**src/rtl/dlx_mc_ctrl_gen_if.sv**
```systemverilog
// Controller-to-datapath bundle: decoder inputs, memory handshakes and datapath enables.
// master = controller side, slave = decoder/datapath/memory side.
interface dlx_mc_ctrl_gen_if #(
    parameter int OPCODE_W = 6
);
    logic [OPCODE_W-1:0] opcode;
    logic                condition;
    logic                imem_ready;
    logic                dmem_ready;
    logic                imem_req;
    logic                dmem_req;
    logic                enable_I;
    logic                enable_PC;
    logic                sel_inc;
    logic                load_new_PC;
    logic                link;
    logic                enable_reg;
    logic                read_word;
    logic                enable_write;
    logic                instr_retired;
    logic                mem_error;
    logic [2:0]          state_o;

    modport master (
        input  opcode, condition, imem_ready, dmem_ready,
        output imem_req, dmem_req, enable_I, enable_PC, sel_inc, load_new_PC, link,
               enable_reg, read_word, enable_write, instr_retired, mem_error, state_o
    );

    modport slave (
        output opcode, condition, imem_ready, dmem_ready,
        input  imem_req, dmem_req, enable_I, enable_PC, sel_inc, load_new_PC, link,
               enable_reg, read_word, enable_write, instr_retired, mem_error, state_o
    );
endinterface

```
**src/rtl/dlx_mc_ctrl_gen.sv**
```systemverilog
// Multicycle DLX controller: IF/ID/EX/MEM/WB sequencer with ready handshakes and a sticky timeout ERR state.
// Mealy outputs; optional retired-instruction counter enabled by defining DLX_PERF_CNT_EN.
module dlx_mc_ctrl_gen #(
    parameter int OPCODE_W    = 6,
    parameter int MEM_TIMEOUT = 15,
    parameter int SKIP_STATES = 1,
    parameter int CNT_W       = 32
) (
    input  logic                clk,
    input  logic                reset,
    dlx_mc_ctrl_gen_if.master   bus
`ifdef DLX_PERF_CNT_EN
    ,
    output logic [CNT_W-1:0]    retired_count
`endif
);
    typedef enum logic [2:0] {
        S_IF  = 3'd0,
        S_ID  = 3'd1,
        S_EX  = 3'd2,
        S_MEM = 3'd3,
        S_WB  = 3'd4,
        S_ERR = 3'd5
    } state_t;

    typedef struct packed {
        logic imem_req;
        logic dmem_req;
        logic enable_I;
        logic enable_PC;
        logic sel_inc;
        logic load_new_PC;
        logic link;
        logic enable_reg;
        logic read_word;
        logic enable_write;
        logic instr_retired;
        logic mem_error;
    } ctl_t;

    localparam int            TW    = (MEM_TIMEOUT < 2) ? 1 : $clog2(MEM_TIMEOUT + 1);
    localparam logic [TW-1:0] T_MAX = TW'(MEM_TIMEOUT);

    localparam logic [OPCODE_W-1:0] OP_J    = OPCODE_W'(6'h02);
    localparam logic [OPCODE_W-1:0] OP_JAL  = OPCODE_W'(6'h03);
    localparam logic [OPCODE_W-1:0] OP_BEQZ = OPCODE_W'(6'h04);
    localparam logic [OPCODE_W-1:0] OP_BENZ = OPCODE_W'(6'h05);
    localparam logic [OPCODE_W-1:0] OP_JR   = OPCODE_W'(6'h12);
    localparam logic [OPCODE_W-1:0] OP_JALR = OPCODE_W'(6'h13);
    localparam logic [OPCODE_W-1:0] OP_LW   = OPCODE_W'(6'h23);
    localparam logic [OPCODE_W-1:0] OP_SW   = OPCODE_W'(6'h2B);

    state_t        state_q, state_d;
    logic [TW-1:0] cnt_q, cnt_d;
    ctl_t          ctl, ctl_o;
    logic          waiting;

    logic is_jr, is_link, is_jump, is_br, is_lw, is_sw, is_mem;
    assign is_jr   = (bus.opcode == OP_JR)  || (bus.opcode == OP_JALR);
    assign is_link = (bus.opcode == OP_JAL) || (bus.opcode == OP_JALR);
    assign is_jump = is_jr || is_link || (bus.opcode == OP_J);
    assign is_br   = (bus.opcode == OP_BEQZ) || (bus.opcode == OP_BENZ);
    assign is_lw   = (bus.opcode == OP_LW);
    assign is_sw   = (bus.opcode == OP_SW);
    assign is_mem  = is_lw || is_sw;

    always_comb begin
        ctl     = '0;
        state_d = state_q;
        waiting = 1'b0;
        case (state_q)
            S_IF: begin
                ctl.imem_req = 1'b1;
                ctl.sel_inc  = 1'b1;
                if (bus.imem_ready) begin
                    ctl.enable_I  = 1'b1;
                    ctl.enable_PC = 1'b1;
                    state_d       = S_ID;
                end else begin
                    waiting = 1'b1;
                end
            end
            S_ID: state_d = S_EX;
            S_EX: begin
                ctl.enable_PC   = is_jump || (is_br && bus.condition);
                ctl.load_new_PC = is_jr;
                ctl.link        = is_link;
                ctl.enable_reg  = is_link;
                if (is_mem || SKIP_STATES == 0) state_d = S_MEM;
                else if (is_jump || is_br)      state_d = S_IF;
                else                            state_d = S_WB;
            end
            S_MEM: begin
                if (is_mem) begin
                    ctl.dmem_req     = 1'b1;
                    ctl.enable_write = is_sw;
                    if (bus.dmem_ready) state_d = (is_sw && SKIP_STATES != 0) ? S_IF : S_WB;
                    else                waiting = 1'b1;
                end else begin
                    state_d = S_WB;
                end
            end
            S_WB: begin
                ctl.enable_reg = !is_sw;
                ctl.read_word  = is_lw;
                state_d        = S_IF;
            end
            S_ERR:   ctl.mem_error = 1'b1;
            default: state_d = S_ERR;
        endcase

        // Ready arriving on the deadline cycle has already advanced state_d, so it wins.
        if (waiting && MEM_TIMEOUT != 0 && cnt_q == T_MAX) state_d = S_ERR;

        cnt_d = cnt_q;
        if (state_d != state_q)          cnt_d = '0;
        else if (waiting && cnt_q != T_MAX) cnt_d = cnt_q + 1'b1;

        ctl.instr_retired = (state_q != S_IF) && (state_q != S_ERR) && (state_d == S_IF);
        ctl_o = reset ? '0 : ctl;
    end

    always_ff @(posedge clk) begin
        if (reset) begin
            state_q <= S_IF;
            cnt_q   <= '0;
        end else begin
            state_q <= state_d;
            cnt_q   <= cnt_d;
        end
    end

    assign bus.imem_req      = ctl_o.imem_req;
    assign bus.dmem_req      = ctl_o.dmem_req;
    assign bus.enable_I      = ctl_o.enable_I;
    assign bus.enable_PC     = ctl_o.enable_PC;
    assign bus.sel_inc       = ctl_o.sel_inc;
    assign bus.load_new_PC   = ctl_o.load_new_PC;
    assign bus.link          = ctl_o.link;
    assign bus.enable_reg    = ctl_o.enable_reg;
    assign bus.read_word     = ctl_o.read_word;
    assign bus.enable_write  = ctl_o.enable_write;
    assign bus.instr_retired = ctl_o.instr_retired;
    assign bus.mem_error     = ctl_o.mem_error;
    assign bus.state_o       = reset ? 3'd0 : state_q;

`ifdef DLX_PERF_CNT_EN
    logic [CNT_W-1:0] retired_count_q, retired_count_d;

    always_comb begin
        retired_count_d = retired_count_q;
        if (ctl_o.instr_retired) retired_count_d = retired_count_q + 1'b1;
    end

    always_ff @(posedge clk) begin
        if (reset) retired_count_q <= '0;
        else       retired_count_q <= retired_count_d;
    end

    assign retired_count = retired_count_q;
`endif
endmodule

```
**src/flat_wrapper.sv**
```systemverilog
// flat-port wrapper written by rule: the top's interface ports become plain ports
module dlx_mc_ctrl_gen_flat 
#(
    parameter int OPCODE_W    = 6,
    parameter int MEM_TIMEOUT = 15,
    parameter int SKIP_STATES = 1,
    parameter int CNT_W       = 32
)
  (clk, reset, bus_opcode, bus_condition, bus_imem_ready, bus_dmem_ready, bus_imem_req, bus_dmem_req, bus_enable_I, bus_enable_PC, bus_sel_inc, bus_load_new_PC, bus_link, bus_enable_reg, bus_read_word, bus_enable_write, bus_instr_retired, bus_mem_error, bus_state_o);
  dlx_mc_ctrl_gen_if #(.OPCODE_W(OPCODE_W)) bus_i ();
  input  logic clk;
  input  logic reset;
  input wire logic [$bits(bus_i.opcode)-1:0] bus_opcode;
  input wire logic [$bits(bus_i.condition)-1:0] bus_condition;
  input wire logic [$bits(bus_i.imem_ready)-1:0] bus_imem_ready;
  input wire logic [$bits(bus_i.dmem_ready)-1:0] bus_dmem_ready;
  output wire logic [$bits(bus_i.imem_req)-1:0] bus_imem_req;
  output wire logic [$bits(bus_i.dmem_req)-1:0] bus_dmem_req;
  output wire logic [$bits(bus_i.enable_I)-1:0] bus_enable_I;
  output wire logic [$bits(bus_i.enable_PC)-1:0] bus_enable_PC;
  output wire logic [$bits(bus_i.sel_inc)-1:0] bus_sel_inc;
  output wire logic [$bits(bus_i.load_new_PC)-1:0] bus_load_new_PC;
  output wire logic [$bits(bus_i.link)-1:0] bus_link;
  output wire logic [$bits(bus_i.enable_reg)-1:0] bus_enable_reg;
  output wire logic [$bits(bus_i.read_word)-1:0] bus_read_word;
  output wire logic [$bits(bus_i.enable_write)-1:0] bus_enable_write;
  output wire logic [$bits(bus_i.instr_retired)-1:0] bus_instr_retired;
  output wire logic [$bits(bus_i.mem_error)-1:0] bus_mem_error;
  output wire logic [$bits(bus_i.state_o)-1:0] bus_state_o;
  assign bus_i.opcode = bus_opcode;
  assign bus_i.condition = bus_condition;
  assign bus_i.imem_ready = bus_imem_ready;
  assign bus_i.dmem_ready = bus_dmem_ready;
  assign bus_imem_req = bus_i.imem_req;
  assign bus_dmem_req = bus_i.dmem_req;
  assign bus_enable_I = bus_i.enable_I;
  assign bus_enable_PC = bus_i.enable_PC;
  assign bus_sel_inc = bus_i.sel_inc;
  assign bus_load_new_PC = bus_i.load_new_PC;
  assign bus_link = bus_i.link;
  assign bus_enable_reg = bus_i.enable_reg;
  assign bus_read_word = bus_i.read_word;
  assign bus_enable_write = bus_i.enable_write;
  assign bus_instr_retired = bus_i.instr_retired;
  assign bus_mem_error = bus_i.mem_error;
  assign bus_state_o = bus_i.state_o;
  dlx_mc_ctrl_gen #(.OPCODE_W(OPCODE_W), .MEM_TIMEOUT(MEM_TIMEOUT), .SKIP_STATES(SKIP_STATES), .CNT_W(CNT_W)) u_core (.clk(clk), .reset(reset), .bus(bus_i));
endmodule
```
**config.mk**
```make
export PLATFORM = ihp-sg13g2
export DESIGN_NAME = dlx_mc_ctrl_gen_flat
export DESIGN_NICKNAME = d
export VERILOG_FILES = /design/src/rtl/dlx_mc_ctrl_gen_if.sv /design/src/rtl/dlx_mc_ctrl_gen.sv /design/src/flat_wrapper.sv
export SDC_FILE = /design/constraint.sdc
export NUM_CORES = 1
export LEC_CHECK = 0
export ABC_AREA = 1
export BUFFER_PORTS_ARGS = -buffer_cell sg13g2_buf_1
export CORE_AREA = 22 22 85 88
export CTS_BUF_LIST = sg13g2_buf_8 sg13g2_buf_16
export CTS_CLUSTER_DIAMETER = 60
export DETAILED_ROUTE_END_ITERATION = 10
export DIE_AREA = 0 0 107 110
export GPL_TIMING_DRIVEN = 0
export SLEW_MARGIN = 20
export SYNTH_ARGS = -nofsm -noshare
export SYNTH_HDL_FRONTEND = slang
export SYNTH_SLANG_ARGS = --single-unit
```
**constraint.sdc**
```tcl
create_clock -name clk -period 1.8 [get_ports clk]
set_input_delay 0.09 -clock clk [delete_from_list [all_inputs] [get_ports clk]]
set_output_delay 0.09 -clock clk [all_outputs]
set_load 0.1 [all_outputs]
```
==> Word-level counts from Yosys, hierarchy flattened <==
Cells that the tools add are included.
{ "totals": {"out_inout_bits": 15, "register_bits": 7} }
{ "classes": {"n_reduce_logical": 18, "n_eq_ne": 17, "n_addsub": 1, "mux": 26} }
{ "op_table": {"columns": ["operator", "n"], "rows": [
  ["2-to-1 mux 3 bit", 8],
  ["case mux 3 bit (6 select lines)", 1],
  ["equality test 6 x 2 -> 1 bit, second input constant", 2],
  ["equality test 6 x 3 -> 1 bit, second input constant", 2],
  ["equality test 6 x 5 -> 1 bit, second input constant", 2],
  ["equality test 6 bit, second input constant", 2],
  ["2-to-1 mux 12 bit", 1],
  ["2-to-1 mux 1 bit", 11],
  ["logical OR 1 bit", 8],
  ["equality test 3 x 2 -> 1 bit, second input constant", 2],
  ["equality test 3 bit, second input constant", 2],
  ["logical NOT 3 bit", 2],
  ["case mux 1 bit (2 select lines)", 3],
  ["logical AND 1 bit", 5],
  ["adder 4 x 1 -> 4 bit, second input constant", 1],
  ["equality test 4 bit, second input constant", 1],
  ["2-to-1 mux 2 bit", 2],
  ["!= test 4 bit, second input constant", 1],
  ["equality test 3 x 1 -> 1 bit, second input constant", 1],
  ["!= test 3 bit", 1],
  ["!= test 3 bit, second input constant", 1],
  ["nonzero test 3 bit", 1],
  ["OR reduction 2 bit", 1],
  ["logical NOT 1 bit", 1]
]} }

==> Logic depth before layout (Yosys ltp) <==
{ "logic_depth": {"word_depth": 12, "ltp_mapped": 10} }

==> Least setup slack after synthesis <==
No wires, ideal clock.
{ "synth_timing": {"path_type": "reg2out", "from": "register u_core.state_q[1]", "to": "output bus_enable_PC", "arrival_time_ns": 1.876, "required_time_ns": 1.710, "path_slack_ns": -0.166, "path_stages_with_launch": 5, "cell_sequence": "dfrbpq_1 -> nor2_2 -> nand2_2 -> nor3_1 -> nand2b_1"} }
{ "synth_between": {"elab_chain_len": 3} }
{ "synth_lines": {"columns": ["element", "line_no", "text"], "rows": [
  ["start, declared", "dlx_mc_ctrl_gen.sv:53", "state_t state_q, state_d;"],
  ["start signal, assigned", "dlx_mc_ctrl_gen.sv:128", "state_q <= state_d;"],
  ["equality test 3 x 2 -> 1 bit or logical NOT 3 bit (tied branches)", "dlx_mc_ctrl_gen.sv:71", "case (state_q)"],
  ["case mux 1 bit (2 select lines) (*)", "dlx_mc_ctrl_gen.sv:71", null],
  ["2-to-1 mux 12 bit (*)", "dlx_mc_ctrl_gen.sv:120", "ctl_o = reset ? '0 : ctl;"],
  ["end, declared", "flat_wrapper.sv:20", "output wire logic [$bits(bus_i.enable_PC)-1:0] bus_enable_PC;"]
]} }
Every way passes the cells marked *; elsewhere a longest branch is shown, timed or not.

==> Worst setup path after layout <==
{ "layout_timing": {"from": "register u_core.state_q[0]", "to": "output bus_instr_retired"} }
{ "layout_between": {"elab_chain_len": 7} }
{ "layout_lines": {"columns": ["element", "line_no", "text"], "rows": [
  ["2-to-1 mux 3 bit, or another cell as far along", "dlx_mc_ctrl_gen.sv:97", "if (bus.dmem_ready) state_d = (is_sw && SKIP_STATES != 0) ? S_IF : S_WB;"],
  ["2-to-1 mux 3 bit or case mux 1 bit (2 select lines) (tied branches)", "dlx_mc_ctrl_gen.sv:94, dlx_mc_ctrl_gen.sv:71", null],
  ["case mux 3 bit (6 select lines) or logical AND 1 bit (tied branches)", "dlx_mc_ctrl_gen.sv:71, dlx_mc_ctrl_gen.sv:113", null],
  ["2-to-1 mux 3 bit", "dlx_mc_ctrl_gen.sv:113", "if (waiting && MEM_TIMEOUT != 0 && cnt_q == T_MAX) state_d = S_ERR;"],
  ["logical NOT 3 bit", "dlx_mc_ctrl_gen.sv:119", "ctl.instr_retired = (state_q != S_IF) && (state_q != S_ERR) && (state_d == S_IF);"],
  ["logical AND 1 bit (*)", "dlx_mc_ctrl_gen.sv:119", null],
  ["2-to-1 mux 12 bit (*)", "dlx_mc_ctrl_gen.sv:120", null],
  ["end, declared", "flat_wrapper.sv:27", "output wire logic [$bits(bus_i.instr_retired)-1:0] bus_instr_retired;"]
]} }
Marked as above.

==> summary.txt <==
H-tree Lvls - 1
hold_sp - reset
clk_skew - 0.000563 ns
vias in the first global route - 741
Max clock buf depth - 2
setup TNS - 0 ns
pins over their slew limit - 0
RSZ-0062 raised after global routing - false
largest cells by area after synthesis - dfrbpq_1 28%, nand2_2 8.1%, nor2_1 7.8%, nand2_1 7.2%, inv_1 6.7%
register area - 343 µm²
cts hold-fix bufs - 0
status - finished, final reports clean
Core Rows - 17
Mapped Cells - 107
Crit Path Category - flop to output port
vias per cell - 5.08
Detailed Route WL - 2650 µm
Num Clock Sinks - 7
CTS tree - done
routed length on Metal4 - 65 µm
footprint of the multi-input gates - 728 µm²
nets - 155
Min-Delay Path Class - input port to flop
post_cts resized - 0
critical path data arrival time - 1.43 ns
P_leak - 160 nW
Final HPWL DP - 2310 µm
Sw Ratio - 0.263
top cells by count, synth - 15 x inv_1, 13 x nor2_1, 12 x nand2_1
gpl congestion - 0.494
share of cells above drive strength 1 - 0.154
Synth area leader - dfrbpq_1
WL/cell - 18.5 µm
Startpoint Class - flop
Core Region - 4040 µm²
Crit path required time - 1.71 ns
Worst-Margin Slew - 0.441 ns
largest net degree at the start of global routing - 9
power per cell area - 329 nW/µm²
gr usage total - 0.0334
max_slew headroom - 0.824
R2R Setup Slk - 0.64 ns
#FFs+latches synth - 7
Syn Std Cell Area - 1210 µm²
Comb pwr share - 0.221
DR vias - 726
drt initial violations - 38
die area - 11800 µm²
hold path endpoint - u_core.state_q[0]
cts bufs inserted - 3
Setup Buffers After CTS - 0
Max Fclk - 656 MHz
Syn. warnings - 1
worst skew pair latency - 0.12 ns
RR Endpoint - u_core.cnt_q[3]
initial antenna violation count - 0
Antenna Violating Nets Remaining - 0
FILL cells - 283
max cap viols - 0
Port Buffers - 25
Overall Power - 502 µW
internal power - 370 µW
well-tap cell count - 0
Initial Util - 0.300
clock period minus final worst setup slack - 1.52 ns
area share of the leading cell type in the synthesized netlist - 0.283
DR pass1 iterations - 4
Yosys cell types - 25
DRT Metal2 WL - 1500 µm
final cycle utilization of the critical path - 0.847
Worst R2R Path Depth - 10
count leader, synth - inv_1
Top FF cell, synth - dfrbpq_1
Setup-failing EPs final - 0
antenna cells - 0
Root Buffer - buf_8
I/O pin cnt - 26
die height - 110 µm
sequential share of power - 0.445
grt ovf - 0
Routed Metal3 length - 1080 µm
Net Switching - 132 µW
Die X - 107 µm
crit end category - output port
reg2reg start - u_core.state_q[0]
Area Overhead vs Synth - 26.1%
max-fanout violation count - 0
synthesized area per cell - 11.3 µm²
highest ir drop seen on vdd - 0.899 mV
register area share after synthesis - 0.283
Hold Vio Cnt, Final - 0
hold path depth - 3
CP max FO - 7
# DRC - 0
first-pass GRT wire length - 4380 µm
clock transition at the registers of the reported paths - 0.02 ns
Clk network pwr share - 0.334
routing by layer:
layer,vias to the layer above,share of wire,global-route usage
Metal1,407,-,-
Metal2,300,0.57,0.0891
Metal3,19,0.41,0.0490
Metal5,-,0,0
Metal4,0,0.025,0
per-stage QoR:
step                      hold WS [ns]  setup WS (ns)  area [µm²]   util  instances
final                            0.251          0.276        1530  0.378        143
after global routing             0.282          0.112        1530  0.378        143
after CTS                        0.246          0.263        1530  0.378        143
after detailed placement         0.294          0.403        1450  0.359        139
after global placement           0.282          0.418        1440  0.357        138
after floorplan                  0.270         0.0581        1260      -        113
cell usage in the layout (no fill, tap or decap):
cell type  instances
nor3_1             6
nand2_1           12
buf_1             28
nor2_2             3
nor4_1             4
inv_4              1
tiehi              7
nor3_2             1
inv_1             16
nor2_1            13
nor2b_1            1
dfrbpq_1           7
a21oi_1            5
buf_8              3
and3_1             1
nand2b_1           5
nand2_2            9
nand3_1            8
nand4_1            1
xor2_1             2
a21oi_2            1
nor2b_2            1
inv_2              2
a21o_1             1
inv_8              1
o21ai_1            3
and2_1             1
power groups by stage:
stage	registers, mW	clock network (mW)	logic, mW
2_1_floorplan	0.224	0	0.0882
3_3_place_gp	0.225	0	0.109
3_5_place_dp	0.225	0	0.111
4_1_cts	0.223	0.170	0.111
5_1_grt	0.224	0.177	0.121
6_report	0.223	0.167	0.111
worst max-delay path, stage by stage, from the launching register on:
cell      delay (ns)
dfrbpq_1        0.26
nor2_2          0.10
nand2_2         0.07
inv_2           0.04
nand2_2         0.03
nand2_2         0.10
a21oi_1         0.11
nand2_1         0.09
inv_1           0.06
and3_1          0.11
buf_1           0.34
cells by family (layout without fill, tap and decap cells):
| kind of cell | after synthesis | in the layout | share of synthesized area |
|---|---|---|---|
| XOR/XNOR | 2 | 2 | 0.0240 |
| flip-flops | 7 | 7 | 0.283 |
| AND/OR/NAND/NOR | 66 | 66 | 0.489 |
| AO/OA/AOI/OAI | 10 | 10 | 0.0825 |
| other | 1 | 7 | 0.00600 |
| buffers and inverters | 21 | 51 | 0.115 |
area by class of cell:
class	instances	area share
tie	7	0.0333
timing repair buffer	26	0.124
multi-input combinational	78	0.477
clock inverter	1	0.00357
inverter	19	0.0820
sequential	7	0.225
buffer	2	0.00951
clock buffer	3	0.0464
worst max path at each step:
stage,startpoint,to,slack (ns),cells past startpoint
finish,u_core.state_q[0],bus_instr_retired,0.28,10
floorplan,u_core.state_q[1],bus_read_word,0.06,3
global placement,u_core.state_q[0],bus_instr_retired,0.42,10
detailed placement,u_core.state_q[0],bus_instr_retired,0.40,10
CTS,u_core.state_q[0],bus_instr_retired,0.26,10
global route,u_core.state_q[0],bus_instr_retired,0.11,10
flip-flops by register name, indices dropped and copies added, names as in the netlist:
signal          count
u_core.cnt_q        4
u_core.state_q      3
No activity file was read; power rests on OpenSTA's default activity.
